`config.mk`:
```
export PLATFORM = asap7
export DESIGN_NAME = instr_fetch
export DESIGN_NICKNAME = d
export VERILOG_FILES = /design/src/rtl/instr_fetch.sv
export SDC_FILE = /design/constraint.sdc
export NUM_CORES = 1
export LEC_CHECK = 0
export BUFFER_PORTS_ARGS = -buffer_cell BUFx2_ASAP7_75t_R
export CAP_MARGIN = 20
export CORE_MARGIN = 3
export CORE_UTILIZATION = 30
export CORNER = BC
export CTS_CLUSTER_DIAMETER = 25
export DETAILED_ROUTE_END_ITERATION = 8
export GPL_TIMING_DRIVEN = 0
export PLACE_DENSITY = 0.55
export SLEW_MARGIN = 15
export SYNTH_ARGS = -nofsm -noshare
export SYNTH_HDL_FRONTEND = slang
export SYNTH_SLANG_ARGS = --single-unit
```
`constraint.sdc`:
```
# times in ps, capacitances in fF
create_clock -name CLK -period 250 [get_ports CLK]
set_input_delay 25 -clock CLK [delete_from_list [all_inputs] [get_ports CLK]]
set_output_delay 25 -clock CLK [all_outputs]
set_load 1 [all_outputs]
```
`src/rtl/instr_fetch.sv`:
```
`default_nettype none
// ============================================================================
// instr_fetch : PC owner, IM address/request, Instr/PC/PC+4 feed to decode with
//               one-delay-slot redirect and stall. Option: FETCH_IM_WAIT_EN. Rev 1.0
// ============================================================================
module instr_fetch #(
    parameter logic [31:0] RESET_PC  = 32'hBFC00000,
    parameter logic [31:0] NOP_INSTR = 32'h00000000
) (
    input  logic        CLK,
    input  logic        RESET,
    input  logic [31:0] Alt_PC,
    input  logic        Request_Alt_PC,
    input  logic        STALL,
    output logic [31:0] Instr_address_2IM,
    output logic        IM_Req,
    input  logic [31:0] Instr1_fIM,
    input  logic        IM_Valid,
    output logic [31:0] Instr1_OUT,
    output logic [31:0] Instr_PC_OUT,
    output logic [31:0] Instr_PC_Plus4_OUT,
    output logic        Instr_Valid_OUT
);

    typedef enum logic [1:0] {
        RUN       = 2'd0,
        SLOT_OWED = 2'd1,
        REDIR     = 2'd2
    } state_t;

    localparam logic [31:0] RESET_PC_ALIGNED = {RESET_PC[31:2], 2'b00};

    state_t      state;
    state_t      state_nxt;
    logic [31:0] pc_reg;
    logic [31:0] pend_pc;
    logic [31:0] pend_nxt;
    logic [31:0] alt_aligned;
    logic [31:0] target;
    logic [31:0] fetch_addr;
    logic [31:0] fetch_plus4;
    logic        im_ok;
    logic        accept;
    logic        apply_redirect;
    logic        unused_bits;

`ifdef FETCH_IM_WAIT_EN
    assign im_ok       = IM_Valid;
    assign unused_bits = ^Alt_PC[1:0];
`else
    assign im_ok       = 1'b1;
    assign unused_bits = ^{Alt_PC[1:0], IM_Valid};
`endif

    // Every stored address is word aligned, so the fetch address needs no masking.
    assign alt_aligned       = {Alt_PC[31:2], 2'b00};
    assign target            = Request_Alt_PC ? alt_aligned : pend_pc;
    assign accept            = !STALL && im_ok;
    assign fetch_addr        = apply_redirect ? target : pc_reg;
    assign fetch_plus4       = fetch_addr + 32'd4;
    assign Instr_address_2IM = fetch_addr;
    assign IM_Req            = !STALL;

    always_ff @(posedge CLK or negedge RESET) begin
        if (!RESET) begin
            state   <= RUN;
            pend_pc <= '0;
        end else begin
            state   <= state_nxt;
            pend_pc <= pend_nxt;
        end
    end

    // A fetch accepted in the same cycle the slot becomes owed is the delay slot itself.
    always_comb begin
        state_nxt      = state;
        pend_nxt       = pend_pc;
        apply_redirect = 1'b0;
        if (Request_Alt_PC) begin
            pend_nxt = alt_aligned;
        end
        case (state)
            RUN: begin
                if (Request_Alt_PC) begin
                    if (STALL) begin
                        state_nxt = Instr_Valid_OUT ? REDIR : SLOT_OWED;
                    end else if (Instr_Valid_OUT) begin
                        apply_redirect = 1'b1;
                        if (!accept) begin
                            state_nxt = REDIR;
                        end
                    end else begin
                        state_nxt = accept ? REDIR : SLOT_OWED;
                    end
                end
            end
            SLOT_OWED: begin
                if (accept) begin
                    state_nxt = REDIR;
                end
            end
            REDIR: begin
                apply_redirect = 1'b1;
                if (accept) begin
                    state_nxt = RUN;
                end
            end
            default: begin
                state_nxt = RUN;
            end
        endcase
    end

    always_ff @(posedge CLK or negedge RESET) begin
        if (!RESET) begin
            pc_reg             <= RESET_PC_ALIGNED;
            Instr1_OUT         <= NOP_INSTR;
            Instr_PC_OUT       <= '0;
            Instr_PC_Plus4_OUT <= '0;
            Instr_Valid_OUT    <= 1'b0;
        end else if (accept) begin
            pc_reg             <= fetch_plus4;
            Instr1_OUT         <= Instr1_fIM;
            Instr_PC_OUT       <= fetch_addr;
            Instr_PC_Plus4_OUT <= fetch_plus4;
            Instr_Valid_OUT    <= 1'b1;
        end else if (!STALL) begin
            Instr1_OUT      <= NOP_INSTR;
            Instr_Valid_OUT <= 1'b0;
        end
    end

endmodule
`default_nettype wire

```
Word-level counts from Yosys, hierarchy flattened
Index checks and enable logic that the tools add are counted.
{"block": "word_totals", "regBits": 163, "inputBits": 69, "out_inout_bits": 130, "word_cells": 32}
{"block": "classes", "add_sub_neg": 1, "n_eq_ne": 6, "mux": 15, "n_reduce_logical": 3}
{"operator": "32-bit two-way mux", "count": 3}
{"operator": "32-bit by 3-bit adder with 32-bit output, second input constant", "count": 1}
{"operator": "2-bit two-way mux", "count": 6}
{"operator": "2-bit inequality test, second input constant", "count": 3}
{"operator": "2-bit one-hot mux with 3 select lines", "count": 1}
{"operator": "1-bit two-way mux", "count": 4}
{"operator": "4-bit AND reduction", "count": 1}
{"operator": "3-bit inequality test, second input constant", "count": 1}
{"operator": "2-bit by 1-bit equality test with 1-bit output, second input constant", "count": 1}
{"operator": "2-bit equality test, second input constant", "count": 1}
{"operator": "2-bit logical NOT", "count": 1}
{"operator": "1-bit one-hot mux with 2 select lines", "count": 1}
{"operator": "1-bit logical NOT", "count": 1}

Depth between registers and ports, before layout
Gate-level depths: netlist (run 1).
{"block": "depth", "word_depth": 6, "depth_mapped": 12, "mapped_depth_nobuf": 9}

Worst setup path before layout (run 1)
OpenSTA, ideal clock, no wires.
{"block": "synth_timing", "path_kind": "reg2reg", "start": "reg Instr_Valid_OUT", "end": "reg pc_reg[22]", "setup_ps": 15.4, "arrival_ps": 253.2, "required_ps": 234.6, "setup_slack_ps": -18.7, "path_stages_with_launch": 12, "path_buffers": 3, "synth_period_minus_slack_ps": 268.7, "path_cell_list": "DFFASRHQNx1 > INVx2 > AO31x2 > BUFx3 > AND2x2 > AO21x1 > AND4x1 > BUFx3 > BUFx6f > AND3x1 > XNOR2x2 > OAI21x1"}
{"block": "synth_via", "elab_chain_len": 6}
{"element": "from (decl)", "line_no": "22", "source": "output logic Instr_Valid_OUT"}
{"element": "from (signal assigned)", "line_no": "120", "source": "Instr_Valid_OUT <= 1'b0;"}
{"element": "from (signal assigned)", "line_no": "126", "source": "Instr_Valid_OUT <= 1'b1;"}
{"element": "from (signal assigned)", "line_no": "129", "source": "Instr_Valid_OUT <= 1'b0;"}
{"element": "1-bit two-way mux", "line_no": "87", "source": "end else if (Instr_Valid_OUT) begin"}
{"element": "1-bit two-way mux", "line_no": "85", "source": "if (STALL) begin"}
{"element": "1-bit two-way mux", "line_no": "84", "source": "if (Request_Alt_PC) begin"}
{"element": "1-bit one-hot mux with 2 select lines", "line_no": "82", "source": "case (state)"}
{"element": "32-bit two-way mux", "line_no": "59", "source": "assign fetch_addr = apply_redirect ? target : pc_reg;"}
{"element": "32-bit by 3-bit adder with 32-bit output", "line_no": "60", "source": "assign fetch_plus4 = fetch_addr + 32'd4;"}
{"element": "to (signal assigned)", "line_no": "122", "source": "pc_reg <= fetch_plus4;"}
{"element": "to (decl)", "line_no": "35", "source": "logic [31:0] pc_reg;"}
No other way between the ends.
A chain may end at the register's enable or synchronous reset.

Final worst setup path (run 1)
{"block": "layout_timing", "start": "reg state[1]", "end": "reg pc_reg[25]"}
{"block": "layout_via", "elab_chain_len": 4, "word_cells_on_any_way": 5, "classes_between": "add/sub (1); eq/ne (1); mux (2); reduce/logical (1)"}
{"element": "from (decl)", "line_no": "33", "source": "state_t state;"}
{"element": "from (signal assigned)", "line_no": "69", "source": "state <= state_nxt;"}
{"element": "2-bit equality test / 2-bit logical NOT (equally long branches)", "line_no": "82"}
{"element": "1-bit one-hot mux with 2 select lines *", "line_no": "82"}
{"element": "32-bit two-way mux *", "line_no": "59"}
{"element": "32-bit by 3-bit adder with 32-bit output *", "line_no": "60"}
Every way passes the cells marked *; elsewhere a longest branch is shown, timed or not.

==> impl_metrics.toml, run 1 <==
[run_status]
outcome = "finished, violations left"
violations = "negative setup slack"

[yosys]
yosys_warnings = 1
synth_top_area_share_pct = 46.0
netlist-cell-type-count = 41
synth-seq-cells = 138
synth_area_leader_cell = "DFFASRHQNx1"
synth_top_flop_cell = "DFFASRHQNx1"
syn_area_um2 = 114
yosysMostFrequentCell = "DFFASRHQNx1"
yosys-top-cells-area = "DFFASRHQNx1 (46%), AO21x1 (7.2%), AND2x2 (7.1%), NAND2x1 (5.6%), BUFx2 (4.5%)"
synthTopCellsByCount = "DFFASRHQNx1 (138), INVx1 (115), AO21x1 (93)"
seq_area_frac_synth_pct = 46.0
synth_area_per_cell_um2 = 0.137
async_reset_ff_share_pct = 100
synthCells = 833

[worst_setup_path]
cp-start-kind = "flip-flop"
reg2reg_depth = 12
worstSetupPathType = "flip-flop to flip-flop"
worstPathArrival_ps = 325
reg2reg_from = "state[1]"
crit_fanout = 7
rrSetupSlack_ps = -27
reg2reg_to = "pc_reg[25]"
cp-end-kind = "flip-flop"
cp.required_ps = 298

[sta]
finClkSkew_ps = 4.71
setup_viol = 58
finalCritPeriodShare_pct = 111
hold_violations = 0
max_freq_ghz = 3.61
whs_ps = 3.70
worst_slew_pin_slew_ps = 137
finalSetupTns_ps = -1040
rsz0062_at_grt = "yes"
setup_ws_ps = -26.8
slew_headroom_pct = 57.3
final.min_clock_period_ps = 277
drv_slew = 0

[clock_tree]
clock-sinks = 138
clk_latency_ps = 65
cts_htree_levels = 4
cts-root-buf = "BUFx4"
cts_buffer_depth = 2
path_clk_slew_ps = 13
cts-buffers-inserted = 17
cts_tree = "built"

[drt]
route.m3.wl_mm = 1.85
vias = 9752
dr_wl_m4_um = 361
detail_route.iter0.violations = 161
drt-m2-wl_mm = 1.43
dr.pass1.iters = 4
vias_per_cell = 6.16
drtAntennaViolNets = 0
drc = 0
wirelength_mm = 3.88
wire_per_inst_um = 2.45

[layout]
fill_cells = 1962
reg_top3 = "Instr1_OUT: 32 flops, Instr_PC_OUT: 32 flops, pend_pc: 32 flops"
diodes = 0
nets = 1497
drive_gt1_share_pct = 54.7
fin_util_pct = 45.4
syn2layout_area_growth_pct = 48.7

[power_and_ir_drop]
p_leak_nw = 93.6
pwr_density_cell_nw_per_um2 = 16200
ir_worst_vdd_v = 0.00515

[die]
ios = 199
fp.dieW_um = 25.5
die_area_um2 = 649
core_um2 = 373
die_h_um = 25.5
start_util_pct = 30.5
rows = 71

[place]
place_ws_ps = -34.6
gp_congestion = 0.545
dp_hpwl_mm = 2.93
port_buffers = 194

[grt]
grt_pass1_wl_mm = 5.59
grt.overflow.total = 0
grt_max_degree = 54
grt_pass1_vias = 8949
grtUsageTotal_pct = 7.14

[hold_path]
min_from = "Alt_PC[30]"
hold_end = "pend_pc[30]"
min_path_cells = 5
hp-class = "input pin to flip-flop"

[flow_run]
cap_violations = 0
==> timing repair <==
item,in CTS,in global routing
gates resized for setup,109,29
endpoints found under the setup margin,67,63
hold buffers,167,2
pin swaps,40,22
hold endpoints to repair,97,2
gates cloned,3,1
setup buffers,67,21
==> layout make-up <==
class / count / area [um2] / share of cell area (%)
Sequential cell: 138 / 52.3 / 30.9
Multi-Input combinational cell: 490 / 51.3 / 30.3
Timing Repair Buffer: 455 / 37.4 / 22.1
Buffer: 70 / 7.12 / 4.21
Tie cell: 138 / 6.04 / 3.57
Inverter: 118 / 5.31 / 3.14
Clock buffer: 22 / 4.20 / 2.48
Tap cell: 142 / 4.14 / 2.45
Clock inverter: 10 / 1.37 / 0.810
==> cell usage in the layout (no fill, tap or decap), types with 3 or more instances in the layout <==
cell type | synthesis | layout
BUFx3 | 9 | 96
AOI21x1 | 11 | 11
OA21x2 | 47 | 47
OAI21x1 | 22 | 22
OA211x2 | 10 | 10
AND2x2 | 92 | 78
BUFx2 | 70 | 382
XNOR2x2 | 8 | 8
AND4x1 | 6 | 6
OA31x2 | 3 | 3
TIEHIx1 | 1 | 138
AO31x2 | 7 | 7
AND2x4 | 2 | 16
NOR2x1 | 26 | 24
INVx1 | 115 | 114
AO21x1 | 93 | 75
INVx5 | 0 | 4
XOR2x2 | 8 | 8
BUFx12f | 1 | 9
BUFx10 | 0 | 16
NAND2x2 | 0 | 4
OR4x1 | 11 | 11
AND3x4 | 1 | 4
OR2x2 | 18 | 18
OR3x1 | 8 | 8
DFFASRHQNx1 | 138 | 138
AND5x1 | 4 | 3
AO21x2 | 1 | 19
BUFx8 | 0 | 3
NAND2x1 | 73 | 69
BUFx6f | 5 | 34
INVx2 | 2 | 3
AND3x1 | 22 | 20
==> stage by stage <==
step	cells	total power, W	area (um2)
after floorplan	970	0.00142	120
after global placement	1306	0.00169	138
after detailed placement	1308	0.00169	139
after CTS	1562	0.00273	166
after global routing	1583	0.00284	169
final	1583	0.00274	169
==> worst max-delay path by stage <==
stage / slack, ps / to / depth (start not counted) / startpoint
2_1_floorplan: -11 / pc_reg[22] / 11 / Instr_Valid_OUT
3_3_place_gp: -46 / pc_reg[23] / 1 / RESET
3_5_place_dp: -35 / Instr_PC_Plus4_OUT[27] / 12 / STALL
4_1_cts: -28 / Instr_address_2IM[5] / 9 / state[1]
5_1_grt: -36 / Instr_address_2IM[5] / 9 / state[1]
6_report: -27 / pc_reg[25] / 12 / state[1]
==> metal layers <==
layer / track usage (%) / vias up / part of all wire [%]
M1: - / 3676 / -
M6: 0 / 0 / 0
M4: 2.52 / 155 / 9.3
M2: 15.4 / 5390 / 37
M3: 14.1 / 531 / 48
M5: 2.80 / 0 / 6.1
M7: 0 / - / 0
==> worst max-delay path, stage by stage (launching register included) <==
cell and delay, ps:
DFFASRHQNx1 43, INVx1 13, AO31x2 24, BUFx6f 15, AND2x4 18, BUFx6f 14
AO21x1 15, AND4x1 25, BUFx6f 16, BUFx12f 14, AND3x1 20, XNOR2x2 29
OAI21x1 10
==> power by group <==
part / switching (W) / leakage, nW / internal [W]
sequential: 0.0000615 / 16.2 / 0.000813
clock: 0.000377 / 4.68 / 0.000491
combinational: 0.000449 / 72.7 / 0.000549
total: 0.000887 / 93.6 / 0.00185
==> cell families after synthesis <==
family / Yosys count / share of synthesized area [%]
AND/OR/NAND/NOR: 271 / 21.8
buffers and inverters: 204 / 10.8
AO/OA/AOI/OAI: 202 / 19.0
flip-flops: 138 / 46.0
XOR/XNOR: 17 / 2.41
other: 1 / 0.0385
Power figures use the tool's default switching activity.
==> inputs of run 2 (changes only) <==
Settings changed: CORE_UTILIZATION 30 to 45, PLACE_DENSITY 0.55 to 0.74.
==> run 2 against run 1 <==
  * The run still ends with negative setup slack unresolved
  * Via count rose by 2.4%
  * Worst hold slack worse by 2.3 ps
  * Cell count fell by 3.0%
  * Design area fell by 2.0%
  * Setup slack worse by 2.8 ps
  * Clock skew shrank 0.081 ps
  * Register-to-register slack worse by 3 ps
  * Sequential share of layout area is 0.63 points higher
==> impl_metrics.toml, run 2 (synthesized netlist as in run 1, its figures left out) <==
[worst_setup_path]
crit_fanout = 4
cp-end-kind = "flip-flop"
worstPathArrival_ps = 327
critPathMaxStageDelay_ps = 46
critPathBufInv = 5
cp_cell_sequence = "INVx2 -> AO31x2 -> BUFx6f -> BUFx3 -> AOI21x1 -> AO21x1 -> AND4x1 -> BUFx6f -> BUFx6f -> AND3x1 -> XOR2x2 -> AO21x1"
cp-start-kind = "flip-flop"
cp_top_family = "buffers and inverters"
worstSetupPathDepth = 12
cp.required_ps = 298
crit_top_cell = "BUFx6f"
reg2reg_depth = 12
cpMaxStageDelayCell = "DFFASRHQNx1"
worstSetupPathType = "flip-flop to flip-flop"

[layout]
final_common_cell = "BUFx2"
diodes = 0
nets = 1477
syn2layout_area_growth_pct = 45.7
drive_gt1_share_pct = 54.0
fin_util_pct = 68.1
most-common-layout-cells = "BUFx2 (371), DFFASRHQNx1 (138), TIEHIx1 (138), INVx1 (114), BUFx3 (93)"
reg_top3 = "Instr1_OUT: 32 flops, Instr_PC_OUT: 32 flops, pend_pc: 32 flops"
fin_cells = 1535

[place]
dpl.cell_count = 1280
gp_congestion = 0.561
place_ws_ps = -31.6
dp_hpwl_mm = 2.66
port_buffers = 194

[drt]
detail_route.iter0.violations = 178
wirelength_mm = 3.68
vias = 9990
dr.pass1.iters = 4
drc = 0
vias_per_cell = 6.51
wire_per_inst_um = 2.40
drtAntennaViolNets = 0

[clock_tree]
cts-root-buf = "BUFx4"
clk_latency_ps = 65
cts_tree = "built"
cts_buffer_depth = 2
path_clk_slew_ps = 14
clock-sinks = 138
cts_htree_levels = 4
cts-buffers-inserted = 17

[sta]
setup_viol = 60
worst_slew_pin_slew_ps = 125
max_freq_ghz = 3.58
rsz0062_at_grt = "yes"
finalCritPeriodShare_pct = 112
final.min_clock_period_ps = 280
setup_ws_ps = -29.6
hold_violations = 0
finClkSkew_ps = 4.63
slew_headroom_pct = 61.0
drv_slew = 0

[power_and_ir_drop]
seq_power_share_pct = 32.4
p_sw_w = 0.000905
clkPwrFrac_pct = 31.1
pwr_density_cell_nw_per_um2 = 16300
p_int_w = 0.00180
p_leak_nw = 90.8
swShare_pct = 33.5
power_w = 0.00270
ir_worst_vdd_v = 0.00646
p_comb_share_pct = 36.5

[hold_path]
hp-class = "input pin to flip-flop"
min_path_cells = 4

[flow_run]
cap_violations = 0

[grt]
grt_pass1_vias = 8873
grt_pass1_wl_mm = 5.26
grt.overflow.total = 0
grt_max_degree = 60
grtUsageTotal_pct = 8.84

[die]
die_area_um2 = 479
fp.dieW_um = 21.9
start_util_pct = 46.7
ios = 199
core_um2 = 244
die_h_um = 21.9
rows = 57

[run_status]
violations = "negative setup slack"
outcome = "finished, violations left"
-- run 2: final timing paths --
| path | slack, ps | start | to |
|---|---|---|---|
| worst min-delay path | 1 | Alt_PC[5] | pend_pc[5] |
| max in group asynchronous | 154 | RESET | pc_reg[28] |
| min in group asynchronous | 11 | RESET | Instr1_OUT[20] |
| worst min register to register | 37 | pend_pc[0] | pend_pc[0] |
| worst max register to register | -30 | Instr_Valid_OUT | pc_reg[18] |
| worst max-delay path | -30 | Instr_Valid_OUT | pc_reg[18] |
-- run 2: timing repair --
item / CTS / global route
cloned: 3 / 1
pin swaps: 21 / 26
hold buffers: 155 / 5
setup endpoints to repair: 66 / 62
gates resized for setup: 83 / 43
endpoints found under the hold margin: 95 / 7
setup buffers: 53 / 23
-- run 2: final cells by class --
cell class	instances	area, um2
clock buffers	18	3.60
fillers	1220	77.8
plain buffers	70	6.95
tie cells	138	6.04
inverters	118	5.31
multi-input cells	490	51.1
flip-flops and latches	138	52.3
repair buffers	435	35.2
clock inverters	14	1.95
well taps	114	3.32
-- run 2: metal layers --
layer | up-vias | wire, um | part of all wire, % | GRT usage [%]
M5 | 0 | 161 | 4.4 | 2.57
M6 | 0 | 0 | 0 | 0
M3 | 809 | 1790 | 49 | 18.0
M7 | - | 0 | 0 | 0
M2 | 5400 | 1270 | 35 | 19.4
M4 | 144 | 461 | 13 | 3.06
M1 | 3637 | - | - | -
-- run 2: power by group through the flow --
stage / clock network, W / logic [W] / registers, W
detailed placement: 0 / 0.000796 / 0.000888
finish: 0.000840 / 0.000986 / 0.000875
global placement: 0 / 0.000785 / 0.000892
CTS: 0.000842 / 0.000937 / 0.000874
global route: 0.000871 / 0.00103 / 0.000880
floorplan: 0 / 0.000541 / 0.000880
-- run 2: through the flow --
| stage | hold slack, ps | TNS (ps) | instance area, um2 |
|---|---|---|---|
| after global routing | 0.726 | -1540 | 166 |
| after detailed placement | 36.1 | -509 | 138 |
| final | 1.44 | -1199 | 166 |
| after global placement | 35.7 | -721 | 137 |
| after CTS | 0.145 | -765 | 162 |
| after floorplan | -0.792 | -47.1 | 120 |
-- run 2: worst min-delay path, stage by stage --
cell	delay [ps]
BUFx2	10
BUFx2	12
OR2x2	15
AND2x2	15
==> inputs of run 3 (changes only) <==
Settings changed: ABC_AREA from default to 1, PLACE_DENSITY 0.74 to 0.73.
==> run 3 against run 2 <==
  * The run still ends with negative setup slack unresolved
  * Register-to-register slack is essentially flat
  * Critical path type unchanged
  * Cell count rose by 13%
  * Wire length is 5.5% higher
  * Total power grew 17%
  * Maximum frequency about the same
  * Non-clock buffer count increased by 26
  * Design area increased by 11%
  * Sequential share of layout area decreased by 3.1 points
==> impl_metrics.toml, run 3 <==
[place]
gp_congestion = 0.597
place_ws_ps = -53.9
dp_hpwl_mm = 2.90
port_buffers = 194
dpl.cell_count = 1430

[grt]
grtUsageTotal_pct = 8.94
grt_max_degree = 61
grt_pass1_vias = 9847
grt_pass1_wl_mm = 5.65
grt.overflow.total = 0

[layout]
reg_top3 = "Instr1_OUT: 32 flops, Instr_PC_OUT: 32 flops, pend_pc: 32 flops"
final_common_cell = "BUFx2"
most-common-layout-cells = "BUFx2 (397), NAND2x1 (179), INVx1 (143), NOR2x1 (142)"
syn2layout_area_growth_pct = 48.1
fin_cells = 1732
diodes = 0
drive_gt1_share_pct = 43.9
fin_util_pct = 68.6
nets = 1668

[power_and_ir_drop]
p_int_w = 0.00190
ir_worst_vdd_v = 0.00805
swShare_pct = 39.9
p_comb_share_pct = 43.7
pwr_density_cell_nw_per_um2 = 17200
seq_power_share_pct = 28.7
p_leak_nw = 97.5
clkPwrFrac_pct = 27.6
power_w = 0.00316
p_sw_w = 0.00126

[yosys]
synthTopCellsByCount = "NAND2x1 (239), INVx1 (157), NOR2x1 (157)"
netlist-cell-type-count = 27
yosysMostFrequentCell = "NAND2x1"
synth_top_area_share_pct = 42.2
synth_area_leader_cell = "DFFASRHQNx1"
seq_area_frac_synth_pct = 42.2
yosys_warnings = 1
synth_area_per_cell_um2 = 0.127
synth-seq-cells = 138
async_reset_ff_share_pct = 100
syn_area_um2 = 124
yosys-top-cells-area = "DFFASRHQNx1 (42%), NAND2x1 (17%), NOR2x1 (11%), INVx1 (5.5%), AO21x1 (5.5%)"
synthCells = 977
synth_top_flop_cell = "DFFASRHQNx1"

[worst_setup_path]
cp-end-kind = "flip-flop"
cp.required_ps = 300
reg2reg_depth = 13
cp_cell_sequence = "INVx2 -> NOR2x1 -> AOI21x1 -> BUFx6f -> BUFx6f -> NAND2x2 -> NAND2x2 -> NOR2x2 -> NAND2x1 -> NOR2x2 -> BUFx3 -> XOR2x2 -> AO21x1"
crit_fanout = 8
cpMaxStageDelayCell = "DFFASRHQNx1"
critPathMaxStageDelay_ps = 55
worstSetupPathType = "flip-flop to flip-flop"
worstPathArrival_ps = 330
cp-start-kind = "flip-flop"

[sta]
finClkSkew_ps = 6.03
setup_viol = 69
drv_slew = 0
final.min_clock_period_ps = 279
max_freq_ghz = 3.58
rsz0062_at_grt = "yes"
hold_violations = 0
finalCritPeriodShare_pct = 112
setup_ws_ps = -29.5
worst_slew_pin_slew_ps = 142
slew_headroom_pct = 55.6

[clock_tree]
clk_latency_ps = 67
path_clk_slew_ps = 13
cts-buffers-inserted = 17
cts-root-buf = "BUFx4"
cts_buffer_depth = 2
clock-sinks = 138
cts_htree_levels = 4
cts_tree = "built"

[drt]
drt-m2-wl_mm = 1.25
route.m3.wl_mm = 1.97
vias = 10500
dr.pass1.iters = 4
vias_per_cell = 6.09
drtAntennaViolNets = 0
detail_route.iter0.violations = 163
wire_per_inst_um = 2.24
drc = 0
dr_wl_m4_um = 469
wirelength_mm = 3.88

[die]
start_util_pct = 46.3
rows = 60
die_area_um2 = 511
die_h_um = 22.6
fp.dieW_um = 22.6
core_um2 = 268
ios = 199

[flow_run]
cap_violations = 0

[hold_path]
min_path_cells = 5
hp-class = "input pin to flip-flop"

[run_status]
outcome = "finished, violations left"
violations = "negative setup slack"
## run 3: cells by family (layout without fill, tap and decap cells)
kind of cell,Yosys count,after routing,share of synthesized area (%)
compound gates,153,153,12.5
simple gates,447,447,33.7
buf+inv,227,725,10.1
flops,138,138,42.2
xor+xnor,11,11,1.46
other cells,1,138,0.0353
## run 3: through the flow
step                area, um2  TNS (ps)  hold WS, ps
finish                    184     -1432         2.18
detailed placement        149     -1544         36.0
CTS                       180     -1339         1.61
global placement          148     -1764         35.6
global route              184     -2066         1.26
floorplan                 130      -618       -0.792
## run 3: worst max-delay path: cells and delay by family (launching register included)
kind                   cells  cell delay, ps
AND/OR/NAND/NOR            6              84
XOR/XNOR                   1              23
AO/OA/AOI/OAI              2              31
buffers and inverters      4              69
flip-flops                 1              55
## run 3: path summary, 6_finish.rpt
kind	startpoint	end	slack, ps
setup / recovery	state[0]	pc_reg[9]	-29
hold / removal	Alt_PC[31]	pend_pc[31]	2
setup reg to reg	state[0]	pc_reg[9]	-29
hold reg to reg	pend_pc[0]	pend_pc[0]	36
max in group asynchronous	RESET	pc_reg[27]	155
min in group asynchronous	RESET	Instr1_OUT[9]	11
## run 3: power by group through the flow
stage	combinational, W	clock, W	sequential [W]
after floorplan	0.000736	0	0.000909
after global placement	0.00103	0	0.000921
after detailed placement	0.00104	0	0.000919
after CTS	0.00131	0.000874	0.000908
after global routing	0.00144	0.000901	0.000914
final	0.00138	0.000872	0.000909
## run 3: what timing repair did
action                                  CTS  global route
endpoints found under the setup margin   69            68
gates resized for setup                 116            38
setup buffers                            62            25
hold endpoints to repair                 95             0
cloned                                    2             1
hold buffers                            184             0
pin swaps                                79            74
## run 3: cell type report
cell class,instances,area [um2]
buffer,63,5.79
clock buffer,17,3.37
clock inverter,15,3.62
fill,1340,84.1
inverter,162,7.42
multi-input combinational,611,63.6
sequential,138,52.3
tap,120,3.50
tie,138,6.04
timing repair buffer,468,38.0
## run 3: routing by layer
layer,GRT usage [%],vias to the layer above,part of all wire [%]
M1,-,3993,-
M2,17.7,5727,32
M3,19.0,687,51
M4,3.91,133,12
M5,2.82,0,4.8
M6,0,0,0
M7,0,-,0
